### config.mk
export PLATFORM = ihp-sg13g2
export DESIGN_NAME = ram_lsu
export DESIGN_NICKNAME = d
export VERILOG_FILES = /design/src/rtl/ram_lsu_pkg.sv /design/src/rtl/lsu_align.sv /design/src/rtl/ram_lsu.sv
export SDC_FILE = /design/constraint.sdc
export NUM_CORES = 1
export LEC_CHECK = 0
export BUFFER_PORTS_ARGS = -buffer_cell sg13g2_buf_2
export CAP_MARGIN = 40
export CORE_ASPECT_RATIO = 1.2
export CORE_MARGIN = 20
export CORE_UTILIZATION = 50
export CTS_CLUSTER_DIAMETER = 120
export DETAILED_ROUTE_END_ITERATION = 12
export PLACE_DENSITY = 0.81
export SYNTH_ARGS = -nofsm -noshare
export SYNTH_HDL_FRONTEND = slang
export SYNTH_SLANG_ARGS = --single-unit
### constraint.sdc
create_clock -name iLSU_CLK -period 1.5 [get_ports iLSU_CLK]
set_input_delay 0.225 -clock iLSU_CLK [delete_from_list [all_inputs] [get_ports iLSU_CLK]]
set_output_delay 0.225 -clock iLSU_CLK [all_outputs]
set_load 0.02 [all_outputs]
### src/rtl/ram_lsu_pkg.sv
// Shared definitions for the RAM load/store unit: funct3 codes, FSM encoding, size decode.
package ram_lsu_pkg;

  localparam logic [2:0] F3_B  = 3'd0;
  localparam logic [2:0] F3_H  = 3'd1;
  localparam logic [2:0] F3_W  = 3'd2;
  localparam logic [2:0] F3_BU = 3'd4;
  localparam logic [2:0] F3_HU = 3'd5;

  typedef enum logic [1:0] {StIdle, StBeat0, StBeat1, StResp} lsuState_e;

  // Access width in bytes from funct3[1:0]; code 3 is illegal and rejected elsewhere.
  function automatic logic [2:0] sizeDecode(input logic [1:0] sizeCode);
    case (sizeCode)
      2'd0:    return 3'd1;
      2'd1:    return 3'd2;
      default: return 3'd4;
    endcase
  endfunction

endpackage

### src/rtl/lsu_align.sv
// Combinational lane steering: store shift/byte-mask generation and load extract/extend.
module lsu_align
  import ram_lsu_pkg::*;
(
  input  logic [31:0] storeData,
  input  logic [1:0]  storeOff,
  input  logic [2:0]  storeSize,
  output logic [63:0] storeImage,
  output logic [7:0]  storeMask,
  input  logic [31:0] loadLo,
  input  logic [31:0] loadHi,
  input  logic [1:0]  loadOff,
  input  logic [2:0]  loadFunct3,
  output logic [31:0] loadData
);

  logic [31:0] shifted;

  always_comb begin
    storeImage = {32'd0, storeData} << {storeOff, 3'b000};
    storeMask  = ((8'd1 << storeSize) - 8'd1) << storeOff;
    shifted    = 32'({loadHi, loadLo} >> {loadOff, 3'b000});
    case (loadFunct3)
      F3_B:    loadData = {{24{shifted[7]}}, shifted[7:0]};
      F3_H:    loadData = {{16{shifted[15]}}, shifted[15:0]};
      F3_BU:   loadData = {24'd0, shifted[7:0]};
      F3_HU:   loadData = {16'd0, shifted[15:0]};
      default: loadData = shifted;
    endcase
  end

endmodule

### src/rtl/ram_lsu.sv
// Single-outstanding RV32 load/store initiator for the word-addressed data RAM.
// Define LSU_MISALIGN_SPLIT_EN to run word-crossing accesses as two RAM beats.
module ram_lsu
  import ram_lsu_pkg::*;
(
  input  logic        iLSU_CLK,
  input  logic        iLSU_RST_N,
  input  logic        iLSU_VALID,
  output logic        oLSU_READY,
  input  logic        iLSU_WE,
  input  logic [2:0]  iLSU_FUNCT3,
  input  logic [31:0] iLSU_ADDR,
  input  logic [31:0] iLSU_WDATA,
  output logic        oLSU_RVALID,
  output logic [31:0] oLSU_RDATA,
  output logic        oLSU_ERR,
  output logic        oRAM_CE,
  output logic        oRAM_RD,
  output logic        oRAM_WR,
  output logic [3:0]  oRAM_WSTRB,
  output logic [31:0] oREAD_ADDR,
  output logic [31:0] oWRITE_ADDR,
  output logic [31:0] oRAM_WDATA,
  input  logic [31:0] iRAM_DATA
);

  lsuState_e   stateQ, stateD;
  logic        reqWeQ, errQ;
  logic [2:0]  reqF3Q;
  logic [1:0]  reqOffQ;
  logic [31:0] loWordQ, hiWord;
  logic        ceQ, ceD, rdQ, rdD, wrQ, wrD;
  logic [3:0]  wstrbQ, wstrbD;
  logic [31:0] readAddrQ, readAddrD, writeAddrQ, writeAddrD, wdataQ, wdataD;

  logic        accept, misaligned, illegal, fail;
  logic [2:0]  size;
  logic [3:0]  endOff;
  logic [63:0] storeImage;
  logic [7:0]  storeMask;
  logic [31:0] loadData;

  assign accept     = (stateQ == StIdle) & iLSU_VALID;
  assign size       = sizeDecode(iLSU_FUNCT3[1:0]);
  assign endOff     = {2'b00, iLSU_ADDR[1:0]} + {1'b0, size};
  assign misaligned = endOff > 4'd4;
  assign illegal    = iLSU_WE ? (iLSU_FUNCT3 > F3_W)
                              : (iLSU_FUNCT3 == 3'd3 || iLSU_FUNCT3[2:1] == 2'b11);

  lsu_align u_align (
    .storeData  (iLSU_WDATA),
    .storeOff   (iLSU_ADDR[1:0]),
    .storeSize  (size),
    .storeImage (storeImage),
    .storeMask  (storeMask),
    .loadLo     (loWordQ),
    .loadHi     (hiWord),
    .loadOff    (reqOffQ),
    .loadFunct3 (reqF3Q),
    .loadData   (loadData)
  );

`ifdef LSU_MISALIGN_SPLIT_EN
  logic        misQ;
  logic [29:0] wordAQ;
  logic [3:0]  hiStrbQ;
  logic [31:0] hiDataQ, hiWordQ;

  assign fail   = illegal;
  assign hiWord = hiWordQ;

  // Upper half of the store image is held for the second beat.
  always_ff @(posedge iLSU_CLK or negedge iLSU_RST_N) begin
    if (!iLSU_RST_N) begin
      misQ    <= 1'b0;
      wordAQ  <= '0;
      hiStrbQ <= '0;
      hiDataQ <= '0;
      hiWordQ <= '0;
    end else begin
      if (accept) begin
        misQ    <= misaligned;
        wordAQ  <= iLSU_ADDR[31:2];
        hiStrbQ <= storeMask[7:4];
        hiDataQ <= storeImage[63:32];
      end
      if (stateQ == StBeat1) hiWordQ <= iRAM_DATA;
    end
  end
`else
  logic unusedHi;

  assign fail     = illegal | misaligned;
  assign hiWord   = '0;
  assign unusedHi = ^{storeMask[7:4], storeImage[63:32]};
`endif

  always_comb begin
    stateD     = stateQ;
    ceD        = 1'b0;
    rdD        = 1'b0;
    wrD        = 1'b0;
    wstrbD     = '0;
    readAddrD  = '0;
    writeAddrD = '0;
    wdataD     = '0;
    case (stateQ)
      StIdle: begin
        if (iLSU_VALID) begin
          if (fail) begin
            stateD = StResp;
          end else begin
            stateD = StBeat0;
            ceD    = 1'b1;
            rdD    = ~iLSU_WE;
            wrD    = iLSU_WE;
            if (iLSU_WE) begin
              writeAddrD = {2'b00, iLSU_ADDR[31:2]};
              wstrbD     = storeMask[3:0];
              wdataD     = storeImage[31:0];
            end else begin
              readAddrD  = {2'b00, iLSU_ADDR[31:2]};
            end
          end
        end
      end
      StBeat0: begin
        stateD = StResp;
`ifdef LSU_MISALIGN_SPLIT_EN
        if (misQ) begin
          stateD = StBeat1;
          ceD    = 1'b1;
          rdD    = ~reqWeQ;
          wrD    = reqWeQ;
          if (reqWeQ) begin
            writeAddrD = {2'b00, wordAQ + 30'd1};
            wstrbD     = hiStrbQ;
            wdataD     = hiDataQ;
          end else begin
            readAddrD  = {2'b00, wordAQ + 30'd1};
          end
        end
`endif
      end
      StBeat1: stateD = StResp;
      StResp:  stateD = StIdle;
      default: stateD = StIdle;
    endcase
  end

  always_ff @(posedge iLSU_CLK or negedge iLSU_RST_N) begin
    if (!iLSU_RST_N) begin
      stateQ     <= StIdle;
      reqWeQ     <= 1'b0;
      errQ       <= 1'b0;
      reqF3Q     <= '0;
      reqOffQ    <= '0;
      loWordQ    <= '0;
      ceQ        <= 1'b0;
      rdQ        <= 1'b0;
      wrQ        <= 1'b0;
      wstrbQ     <= '0;
      readAddrQ  <= '0;
      writeAddrQ <= '0;
      wdataQ     <= '0;
    end else begin
      stateQ     <= stateD;
      ceQ        <= ceD;
      rdQ        <= rdD;
      wrQ        <= wrD;
      wstrbQ     <= wstrbD;
      readAddrQ  <= readAddrD;
      writeAddrQ <= writeAddrD;
      wdataQ     <= wdataD;
      if (accept) begin
        reqWeQ  <= iLSU_WE;
        errQ    <= fail;
        reqF3Q  <= iLSU_FUNCT3;
        reqOffQ <= iLSU_ADDR[1:0];
      end
      if (stateQ == StBeat0) loWordQ <= iRAM_DATA;
    end
  end

  assign oLSU_READY  = (stateQ == StIdle) & iLSU_RST_N;
  assign oLSU_RVALID = (stateQ == StResp);
  assign oLSU_ERR    = oLSU_RVALID & errQ;
  assign oLSU_RDATA  = (oLSU_RVALID & ~errQ & ~reqWeQ) ? loadData : '0;
  assign oRAM_CE     = ceQ;
  assign oRAM_RD     = rdQ;
  assign oRAM_WR     = wrQ;
  assign oRAM_WSTRB  = wstrbQ;
  assign oREAD_ADDR  = readAddrQ;
  assign oWRITE_ADDR = writeAddrQ;
  assign oRAM_WDATA  = wdataQ;

endmodule

# Word-level counts from Yosys, hierarchy flattened
# Index checks and enable logic that the tools add are counted.
# W data, S select, Z words.
[totals]
ff_bits = 144
input_bits = 103
wordCells = 77
[op_classes]
addsub = 2
magnitude_cmp = 2
n_eq_ne = 10
shifts = 4
mux = 32
bitwise_logic = 9
reduce_logical = 5
[op_table]
columns = ["op", "n"]
rows = [
  ["$mux W30", 8],
  ["$mux W32", 5],
  ["$pmux W32 S4", 1],
  ["$shl A32 B5 Y32", 1],
  ["$shr A32 B5 Y32", 1],
  ["$mux W4", 4],
  ["$mux W1", 10],
  ["$shl A1 B3 Y8 const A", 1],
  ["$shl A8 B2 Y4", 1],
  ["$sub A8 B1 Y8 const B", 1],
  ["$eq A2 B2 Y1 const B", 3],
  ["$eq A3 B3 Y1 const B", 2],
  ["$pmux W2 S3", 1],
  ["$pmux W3 S2", 1],
  ["$and A1 B1 Y1", 5],
  ["$add A2 B3 Y4", 1],
  ["$eq A2 B1 Y1 const B", 2],
  ["$gt A4 B3 Y1 const B", 1],
  ["$logic_not A2 Y1", 2],
  ["$mux W2", 2],
  ["$eq A3 B1 Y1 const B", 1],
  ["$eq A3 B2 Y1 const B", 1],
  ["$gt A3 B2 Y1 const B", 1],
  ["$logic_not A3 Y1", 1],
  ["other kinds (5)", 7],
]

# Logic depth before layout (Yosys ltp)
# Gate-level depths: netlist of the first run.
[logic_depth]
ltp_word = 9
mapped_depth = 8
depth_no_buf = 5

# By module
# Synthesis of the first run repeated with hierarchy kept, for this count alone.
[unflattened]
cells_unflattened = 593
area_unflattened_um2 = 12773.0
[by_module_without_submodules]
columns = ["module", "n_inst", "cells_each", "area_each_um2"]
rows = [
  ["ram_lsu", 1, 355, 9115.5],
  ["lsu_align", 1, 238, 3657.5],
]

# Least setup slack after synthesis of the first run
# Ideal clock, no wire load.
[synth_path]
path_type = "register -> output"
start = "reg stateQ[1]"
end = "out oLSU_RDATA[10]"
arrival_time_ps = 989
t_required_ps = 1275
path_slack_ps = 286
path_stages_with_launch = 7
path_cell_list = "dfrbpq_1 nand2_1 or3_1 buf_1 or2_1 buf_1 a21oi_1"
[synth_between]
elab_chain_cells = 4
[synth_rtl]
columns = ["element", "line", "text"]
rows = [
  ["start: declaration", "ram_lsu.sv:27", "lsuState_e stateQ, stateD;"],
  ["start signal: assignment", "ram_lsu.sv:153", "stateQ <= StIdle;"],
  ["start signal: assignment", "ram_lsu.sv:167", "stateQ <= stateD;"],
  ["$eq A2 B2 Y1", "ram_lsu.sv:186", "assign oLSU_RVALID = (stateQ == StResp);"],
  ["$and A1 B1 Y1 (2 in a row)", "ram_lsu.sv:188", "assign oLSU_RDATA = (oLSU_RVALID & ~errQ & ~reqWeQ) ? loadData : '0;"],
  ["$mux W32", "ram_lsu.sv:188", ""],
  ["end: declaration", "ram_lsu.sv:15", "output logic [31:0] oLSU_RDATA,"],
]
# No other way between the ends.

# Worst setup path after layout of the first run
[layout_path]
start = "reg reqOffQ[1]"
end = "out oLSU_RDATA[28]"
[layout_between]
elab_chain_cells = 3
[layout_rtl]
columns = ["element", "line", "text"]
rows = [
  ["start: declaration", "ram_lsu.sv:30", "logic [1:0] reqOffQ;"],
  ["start signal: assignment", "ram_lsu.sv:179", "reqOffQ <= iLSU_ADDR[1:0];"],
  ["$shr A32 B5 Y32", "lsu_align.sv:22", "shifted = 32'({loadHi, loadLo} >> {loadOff, 3'b000});"],
  ["$pmux W32 S4", "lsu_align.sv:23", "case (loadFunct3)"],
  ["$mux W32", "ram_lsu.sv:188", ""],
]
# No other way between the ends.

==> results of run 1 <==
## state kept, by name, indices dropped and copies added (netlist names), 2 cells and up
signal	count
loWordQ	32
oRAM_WSTRB	4
oREAD_ADDR	30
stateQ	2
reqOffQ	2
oWRITE_ADDR	30
oRAM_WDATA	32
reqF3Q	3
## worst register-to-register path, stage delays in order, from the launching register on
cell and delay [ps]:
dfrbpq_2 190, nor2_2 120, and2_1 150, nand4_1 150
inv_1 120, buf_8 110, buf_8 70, buf_1 150
and3_1 160
## power by group through the flow
stage	logic (W)	clock network (W)	registers (W)
after global routing	0.00297	0.00477	0.00630
final	0.00280	0.00454	0.00626
after floorplan	0.00163	0	0.00614
after detailed placement	0.00218	0	0.00628
after CTS	0.00250	0.00457	0.00624
after global placement	0.00215	0	0.00626
## layout by cell type (no fill, tap or decap), types with 11 or more instances in the layout
| master | synthesis | final |
|---|---|---|
| buf_2 | 10 | 229 |
| dfrbpq_1 | 140 | 132 |
| mux2_1 | 77 | 77 |
| and2_1 | 74 | 74 |
| buf_1 | 19 | 67 |
| buf_8 | 7 | 63 |
| nor2_1 | 36 | 28 |
| dlygate4sd3_1 | 0 | 18 |
| inv_1 | 6 | 17 |
| buf_16 | 0 | 17 |
| a21o_1 | 16 | 16 |
| a22oi_1 | 16 | 16 |
| a21oi_1 | 20 | 13 |
| nand2_1 | 13 | 12 |
| o21ai_1 | 12 | 12 |
| nor3_1 | 18 | 11 |
## timing repair
action / in CTS / in global routing
resized for setup: 31 / 46
hold buffers: 10 / 8
setup endpoints to repair: 31 / 31
setup buffers: 20 / 3
hold endpoints to repair: 12 / 12
pin swaps: 7 / 20
## synthesized netlist by cell type
library cell	number	area, µm²
dfrbpq_1	140	6860
mux2_1	77	1400
and2_1	74	671
nor2_1	36	261
a21oi_1	20	181
buf_1	19	138
nor3_1	18	163
a21o_1	16	203
a22oi_1	16	174
nand2_1	13	94.3
o21ai_1	12	109
nor2b_1	11	99.8
buf_2	10	90.7
and3_1	8	102
buf_8	7	165
inv_1	6	32.7
nor4_2	3	65.3
or2_1	3	27.2
mux4_1	2	76.2
nand2b_1	2	18.1
buf_4	1	14.5
inv_2	1	7.26
nand3_1	1	9.07
nand4_1	1	10.9
nor2_2	1	10.9
or3_1	1	12.7
tielo	1	7.26
## path summary, 6_finish.rpt
check / end / slack, ps / cells after the start / startpoint
worst max-delay path: oLSU_RDATA[28] / -130 / 6 / reqOffQ[1]
worst min-delay path: oWRITE_ADDR[20] / 20 / 2 / iLSU_ADDR[22]
worst max register to register: oRAM_WDATA[5] / 160 / 8 / stateQ[0]
worst min register to register: loWordQ[9] / 320 / 1 / loWordQ[9]
max in group asynchronous: loWordQ[19] / 870 / 3 / iLSU_RST_N
min in group asynchronous: oWRITE_ADDR[5] / 190 / 2 / iLSU_RST_N
## logic make-up after synthesis
kind of cell           synth area share
AND/OR/NAND/NOR                   0.141
flip-flops                        0.623
multiplexers                      0.134
AO/OA/AOI/OAI                    0.0606
buffers and inverters            0.0407
other                          0.000660
## stage by stage
stage	setup TNS, ps	setup WS (ps)	instance area (µm²)	hold WS, ps	std cells
detailed placement	0	71.8	13400	311	773
CTS	-1350	-71.9	15400	0.409	864
global route	-3610	-190	16000	-6.40	874
floorplan	0	286	11000	299	503
global placement	0	205	13400	311	772
finish	-2260	-131	16000	17.1	874
## final cells by class
cell class                 instances  area, µm²
sequential                       140       6870
fill                             826       5450
multi-input combinational        315       3820
timing repair buffer             347       3640
clock buffer                      49       1500
clock inverter                    12       65.3
inverter                           7       41.7
tie                                4       29.0
## layer usage
metal	routed length (µm)	vias to the layer above	global-route usage
Metal2	16100	2506	0.269
Metal3	11700	167	0.150
Metal4	1000	6	0
Metal5	38	-	0
Metal1	-	2544	-
==> impl_results.md, run 1 <==
- CTS tree: done
- Seq/Total Area, Yosys: 0.623
- Drt first pass iters: 8
- Largest net degree at the start of global routing: 17
- Clock Path Buffers: 3
- Setup Skew: ~4.4 ps
- Total Power: 0.0136 W
- Layout Nets: around 970
- I/O Buffers: about 240
- RSZ-0062 raised after global routing: true
- Core area: around 0.021 mm²
- Synthesized area: about 0.011 mm²
- Buf/Inv on CP: 2
- Clock Latency Late Sink: ~360 ps
- Final Setup Violations: 25
- Startpoint type of the worst setup path: register
- First-pass GRT wire length: ~40 mm
- Crit path arrival time: 1410 ps
- Tapcell Cnt: 0
- Fin. Hold Viols: 0
- Lkg Pwr: roughly 510 nW
- Final core area utilization: 0.746
- Ports: 241
- H-tree depth: 5
- CTS root buffer: buf_8
- Die W: about 180 µm
- Flop pwr share: 0.460
- Outcome: finished with violations
- Power per cell area: approximately 850 mW/mm²
- Distinct cells, synth: 27
- Vias in the first global route: between 5000 and 6000
- Internal: roughly 0.011 W
- Pins over their fanout limit: 1
- Slew margin rel.: 0.884
- DRC Markers: 0
- Max-cap violation count: 0
- Slew Viols, Final: 0
- Period minus WS final: about 1600 ps
- P_sw: 0.00299 W
- Peak supply drop: 16.3 mV
- Mapped Cells: 500
- F_max: ~0.6 GHz
- # diodes: 0
- Via/cell ratio: between 5 and 6
- Syn Area/Cell: about 22 µm²
- GRT Residual Overflow: 0
- Die Span Y: ~200 µm
- CP delay by family, top: buffers and inverters
- Final worst slack: -131 ps
- Wire per inst: between 30 and 40 µm
- CP max stage delay: 230 ps
- CTS Buf Count: between 40 and 50
- Worst Path Required: ~1300 ps
- Combinational power share: 0.206
- RePlAce Congestion: a little over 0.6
- Hold WC Path Type: in2reg
- HPWL after detailed placement: between 20 and 25 mm
- Synth warnings: 1
- Share of cells above drive strength 1: 0.402
- Crit Path Max Fanout: 8
- Worst-margin pin slew: 292 ps
- Layout area overhead: 45.2%
- Vias: about 5200
- Failing checks: fanout limit, setup timing
- Fin crit share: 1.09
- Worst setup EP type: primary output
- Worst setup path class: reg2out
- CP cell instances: mux2_1 > nor3_2 > nor4_2 > buf_2 > a21o_1 > buf_8
- Starting density of the core: 0.514
- Die area: about 0.036 mm²
- Antenna-violating nets left: 0
- Initial antenna violation count: 0
- Sw Share: 0.220
- Power share of the clock group: 0.334
- Slowest CP cell: dfrbpq_2
- Yosys reg bits: 140
- Clock transition at the registers of the reported paths: around 30 ps
- First DRT Iteration DRCs: 332
- Tot GR Track Use: 0.101
- Row Count: 42
- Routed WL: 28.8 mm
- Clk sink count: 140
No activity file was read; power rests on OpenSTA's default activity.
==> run 2, diff against run 1 <==
SKIP_CTS_REPAIR_TIMING = 1   (was unset)
==> run 2 against run 1 <==
- the flow still finishes with violations (fanout limit, setup timing)
- critical path type unchanged
- via count is 0.54% lower
- cell area is 0.43% higher
- count of clock-buffer cells in the layout stayed put
- wire length is 1.4% higher
- global-route usage is 0.20 points lower
- non-clock buffer count is 1 higher
- largest cell class unchanged
==> impl_results.md, run 2 (synthesized netlist as in run 1, its figures left out) <==
- Outcome: finished with violations (unchanged)
- Failing checks: fanout limit, setup timing (unchanged)
- Crit Path Max Fanout: 7 (was 8)
- Final worst slack: -193 ps (was -131 ps)
- Crit path arrival time: 1470 ps (was 1410 ps)
- Setup Skew: 9.42 ps (was 4.36 ps)
- Tot GR Track Use: 0.0994 (was 0.101)
- Vias in the first global route: 5117 (was 5263)
- Non-filler cells, final: 875 (was 874)
- CP max stage delay: 220 ps (was 230 ps)
- Final Setup Violations: 32 (was 25)
- Layout area overhead: 45.8% (was 45.2%)
- Worst setup path class: reg2out (unchanged)
- Power per cell area: 846 mW/mm² (was 852 mW/mm²)
- Clock transition at the registers of the reported paths: 20 ps (was 30 ps)
- RePlAce Congestion: 0.621 (unchanged)
- CP cell instances: nand2_2 > or3_2 > buf_1 > buf_8 > or2_2 > a21oi_2 > buf_8 (was mux2_1 > nor3_2 > nor4_2 > buf_2 > a21o_1 > buf_8)
- Period minus WS final: 1690 ps (was 1630 ps)
- Via/cell ratio: 5.94 (was 5.98)
- Die area: 0.0355 mm² (unchanged)
- Pins over their fanout limit: 1 (unchanged)
- Layout Nets: 968 (was 967)
- Crit path top cell by count: buf_8
- CTS Buf Count: 49 (unchanged)
- Starting density of the core: 0.514 (unchanged)
- Startpoint type of the worst setup path: register (unchanged)
- Worst Path Required: 1270 ps (about the same)
- CTS root buffer: buf_8 (unchanged)
- Setup TNS: -4510 ps (was -2260 ps)
- GRT Residual Overflow: 0 (unchanged)
- Cell Area, Placed: 0.0134 mm² (unchanged)
- Fin. Hold Viols: 0 (unchanged)
- Clk sink count: 140 (unchanged)
- # diodes: 0 (unchanged)
- Vias: 5195 (was 5223)
- Worst-margin pin slew: 292 ps (about the same)
- Worst hold slack: 17.7 ps (was 17.1 ps)
- Drt first pass iters: 4 (was 8)
- Slew margin rel.: 0.884 (about the same)
- Lkg Pwr: 502 nW (was 507 nW)
- CTS tree: done (unchanged)
- Hold WC Path Type: in2reg (unchanged)
- Ports: 241 (unchanged)
- Die Span Y: 202 µm (unchanged)
- Antenna-violating nets left: 0 (unchanged)
- Commonest non-fill, non-tap cell in the layout: buf_2 (unchanged)
- H-tree depth: 5 (unchanged)
- First-pass GRT wire length: 39.3 mm (was 40.1 mm)
- Core area: 0.0214 mm² (unchanged)
- DRC Markers: 0 (unchanged)
- Tapcell Cnt: 0 (unchanged)
- Initial antenna violation count: 0 (unchanged)
- F_max: 0.591 GHz (was 0.613 GHz)
- Wire per inst: 33.3 µm (was 32.9 µm)
- Clock Path Buffers: 3 (unchanged)
- Share of cells above drive strength 1: 0.390 (was 0.402)
- Design Area, Final: 0.0160 mm² (about the same)
- I/O Buffers: 236 (unchanged)
- Peak supply drop: 43.5 mV (was 16.3 mV)
- Largest net degree at the start of global routing: 17 (unchanged)
- Placed Instances: 773 (unchanged)
- Slew Viols, Final: 0 (unchanged)
- Worst setup EP type: primary output (unchanged)
- Fin crit share: 1.13 (was 1.09)
- Row Count: 42 (unchanged)
- Max-cap violation count: 0 (unchanged)
- Die W: 175 µm (unchanged)
- HPWL after detailed placement: 21.5 mm (unchanged)
- Routed WL: 29.2 mm (was 28.8 mm)
- Most frequent cells in the layout: 227 x buf_2, 135 x dfrbpq_1, 77 x mux2_1 (was 229 x buf_2, 132 x dfrbpq_1, 77 x mux2_1)
- Slowest CP cell: or3_2 (was dfrbpq_2)
- Clock Latency Late Sink: 370 ps (was 360 ps)
- First DRT Iteration DRCs: 311 (was 332)
- RSZ-0062 raised after global routing: true (unchanged)
-- run 2: where the power goes --
| group | total (W) | switching [W] | internal [W] |
|---|---|---|---|
| clock | 0.00455 | 0.00137 | 0.00318 |
| sequential | 0.00627 | 0.000378 | 0.00589 |
| combinational | 0.00274 | 0.00124 | 0.00151 |
| total | 0.0136 | 0.00298 | 0.0106 |
-- run 2: cell type report --
type / instances / area [µm²]
clock buffers: 49 / 1500
clock inverters: 12 / 65.3
fillers: 837 / 5380
inverters: 7 / 39.9
multi-input cells: 315 / 3800
flip-flops and latches: 140 / 6870
tie cells: 4 / 29.0
repair buffers: 348 / 3730
-- run 2: per-layer routing --
layer   track usage  wire length (µm)  vias up
Metal3        0.149             11700      157
Metal2        0.261             16500     2482
Metal4            0               939        6
Metal5            0                43        -
Metal1            -                 -     2550
-- run 2: critical path, delay by kind of cell (launching register included) --
family	cells	cell delay [ps]
compound gates	1	110
buf+inv	3	290
flops	1	200
simple gates	3	500
-- run 2: final timing paths --
kind                              endpoint  cells after the start     startpoint  slack [ps]
max reg2reg                  oRAM_WDATA[5]                      8      stateQ[0]         150
min reg2reg                     loWordQ[9]                      1     loWordQ[9]         320
min in group asynchronous   oWRITE_ADDR[5]                      2     iLSU_RST_N         190
max in group asynchronous       loWordQ[1]                      3     iLSU_RST_N         870
min                        oWRITE_ADDR[22]                      2  iLSU_ADDR[24]          20
max                         oLSU_RDATA[14]                      7      stateQ[0]        -190
-- run 2: through the flow --
step / setup WS (ps) / utilization / total power [W]
3_3_place_gp: 205 / 0.624 / 0.00841
5_1_grt: -251 / 0.749 / 0.0140
3_5_place_dp: 71.8 / 0.625 / 0.00845
4_1_cts: -243 / 0.698 / 0.0130
6_report: -193 / 0.749 / 0.0136
2_1_floorplan: 286 / - / 0.00777
==> run 3, diff against run 2 <==
==> constraint.sdc (replaced) <==
create_clock -name iLSU_CLK -period 1.5 [get_ports iLSU_CLK]
set_input_delay 0.075 -clock iLSU_CLK [delete_from_list [all_inputs] [get_ports iLSU_CLK]]
set_output_delay 0.075 -clock iLSU_CLK [all_outputs]
set_load 0.02 [all_outputs]
==> run 3 against run 2 <==
- clock power is essentially flat
- global-route usage shrank 0.13 points
- critical path type unchanged
- count of clock-buffer cells in the layout is the same
- sequential power is essentially flat
- register-to-register slack gained 20 ps
- the run still ends with fanout limit, setup timing unresolved
- critical endpoint is now oLSU_RDATA[10]
- cell count grew 5.6%
- total power shrank 1.5%
- sequential cell count is the same
- clock skew shrank 1.4 ps
- cell area grew 2.7%
- critical path depth is the same
==> impl_results.md, run 3 (synthesized netlist as in run 1, its figures left out) <==
- Vias: 5508 (was 5195)
- Via/cell ratio: 5.96 (was 5.94)
- Drt first pass iters: 4 (unchanged)
- Final Setup Violations: 27 (was 32)
- H-tree depth: 5 (unchanged)
- Row Count: 42 (unchanged)
- Largest net degree at the start of global routing: 17 (unchanged)
- Startpoint type of the worst setup path: register (unchanged)
- Routed WL: 30.5 mm (was 29.2 mm)
- DRC Markers: 0 (unchanged)
- Vias in the first global route: 5207 (was 5117)
- Clock transition at the registers of the reported paths: 30 ps (was 20 ps)
- Placed Instances: 773 (unchanged)
- Tapcell Cnt: 0 (unchanged)
- Crit Path Max Fanout: 7 (unchanged)
- Slew Viols, Final: 0 (unchanged)
- I/O Buffers: 236 (unchanged)
- Clock Path Buffers: 3 (unchanged)
- Slowest CP cell: or3_2 (unchanged)
- First-pass GRT wire length: 39.0 mm (was 39.3 mm)
- Share of cells above drive strength 1: 0.339 (was 0.390)
- Worst Path Required: 1420 ps (was 1270 ps)
- Die area: 0.0355 mm² (unchanged)
- Fill cells: 774 (was 837)
- CTS tree: done (unchanged)
- Lkg Pwr: 487 nW (was 502 nW)
- Peak supply drop: 27.4 mV (was 43.5 mV)
- Layout Nets: 1017 (was 968)
- Max-cap violation count: 0 (unchanged)
- Clk sink count: 140 (unchanged)
- Initial antenna violation count: 0 (unchanged)
- HPWL after detailed placement: 21.2 mm (was 21.5 mm)
- Clock Latency Late Sink: 360 ps (was 370 ps)
- RSZ-0062 raised after global routing: true (unchanged)
- Worst setup path class: reg2out (unchanged)
- Starting density of the core: 0.514 (unchanged)
- Crit path top cell by count: buf_1 (was buf_8)
- Die W: 175 µm (unchanged)
- Tot GR Track Use: 0.0982 (was 0.0994)
- CP cell instances: nand2_2 > or3_2 > buf_1 > buf_1 > or2_2 > a21oi_1 > buf_2 (was nand2_2 > or3_2 > buf_1 > buf_8 > or2_2 > a21oi_2 > buf_8)
- CP max stage delay: 230 ps (was 220 ps)
- Worst hold slack: 7.63 ps (was 17.7 ps)
- Non-filler cells, final: 924 (was 875)
- Final worst slack: -86.5 ps (was -193 ps)
- # diodes: 0 (unchanged)
- F_max: 0.630 GHz (was 0.591 GHz)
- Wire per inst: 33.0 µm (was 33.3 µm)
- First DRT Iteration DRCs: 474 (was 311)
- Pins over their fanout limit: 1 (unchanged)
- Crit path arrival time: 1510 ps (was 1470 ps)
- Power per cell area: 811 mW/mm² (was 846 mW/mm²)
- Die Span Y: 202 µm (unchanged)
- RePlAce Congestion: 0.621 (about the same)
- Core area: 0.0214 mm² (unchanged)
- GRT Residual Overflow: 0 (unchanged)
- Hold WC Path Type: in2reg (unchanged)
- Worst-margin pin slew: 385 ps (was 292 ps)
- Pre-CTS setup slack: 214 ps (was 71.8 ps)
- Ports: 241 (unchanged)
- Worst setup EP type: primary output (unchanged)
- Period minus WS final: 1590 ps (was 1690 ps)
- CTS Buf Count: 49 (unchanged)
- Fin crit share: 1.06 (was 1.13)
- Setup Skew: 8.04 ps (was 9.42 ps)
- Outcome: finished with violations (unchanged)
- Antenna-violating nets left: 0 (unchanged)
- Most frequent cells in the layout: 232 x buf_2, 133 x dfrbpq_1, 79 x dlygate4sd3_1 (was 227 x buf_2, 135 x dfrbpq_1, 77 x mux2_1)
- Layout area overhead: 49.7% (was 45.8%)
- Commonest non-fill, non-tap cell in the layout: buf_2 (unchanged)
- Fin. Hold Viols: 0 (unchanged)
- Failing checks: fanout limit, setup timing (unchanged)
- Slew margin rel.: 0.846 (was 0.884)
- CTS root buffer: buf_8 (unchanged)
## run 3: report_power, final
group          internal [W]  total [W]  switching (W)
sequential          0.00589    0.00628       0.000385
clock               0.00318    0.00455        0.00137
combinational       0.00139    0.00253        0.00114
## run 3: final timing paths
kind | start | endpoint | slack, ps | depth (start not counted)
worst max register to register | stateQ[0] | oWRITE_ADDR[20] | 170 | 8
worst max-delay path | stateQ[0] | oLSU_RDATA[10] | -90 | 7
worst min register to register | loWordQ[14] | loWordQ[14] | 320 | 1
worst min-delay path | iLSU_WDATA[10] | oRAM_WDATA[10] | 8 | 4
max in group asynchronous | iLSU_RST_N | loWordQ[4] | 980 | 3
min in group asynchronous | iLSU_RST_N | oWRITE_ADDR[9] | 130 | 2
## run 3: worst max-delay path, delay by kind of cell (launching register included)
family	cells	cell delay (ps)
buffers and inverters	3	350
DFF	1	190
and+or+nand+nor	3	490
AOI/OAI and AO/OA	1	130
## run 3: metrics by stage
step	area (µm²)	TNS (ps)	utilization	total power [W]
CTS	14900	-2850	0.694	0.0130
detailed placement	13300	0	0.621	0.00844
finish	16500	-921	0.769	0.0134
floorplan	11000	0	-	0.00777
global route	16500	-2760	0.769	0.0138
global placement	13300	0	0.621	0.00838
## run 3: area by class of cell
type,instances,area [µm²],area share
tie cells,4,29.0,0.00176
inverters,7,39.9,0.00242
multi-input cells,315,3700,0.225
clock inverters,12,65.3,0.00397
repair buffers,397,4250,0.258
flip-flops and latches,140,6870,0.417
clock buffers,49,1500,0.0913
## run 3: metal layers
metal | wire length [µm] | track usage | vias up
Metal5 | 0 | 0 | -
Metal1 | - | - | 2657
Metal2 | 16500 | 0.248 | 2603
Metal3 | 12400 | 0.154 | 248
Metal4 | 1550 | 0.00113 | 0
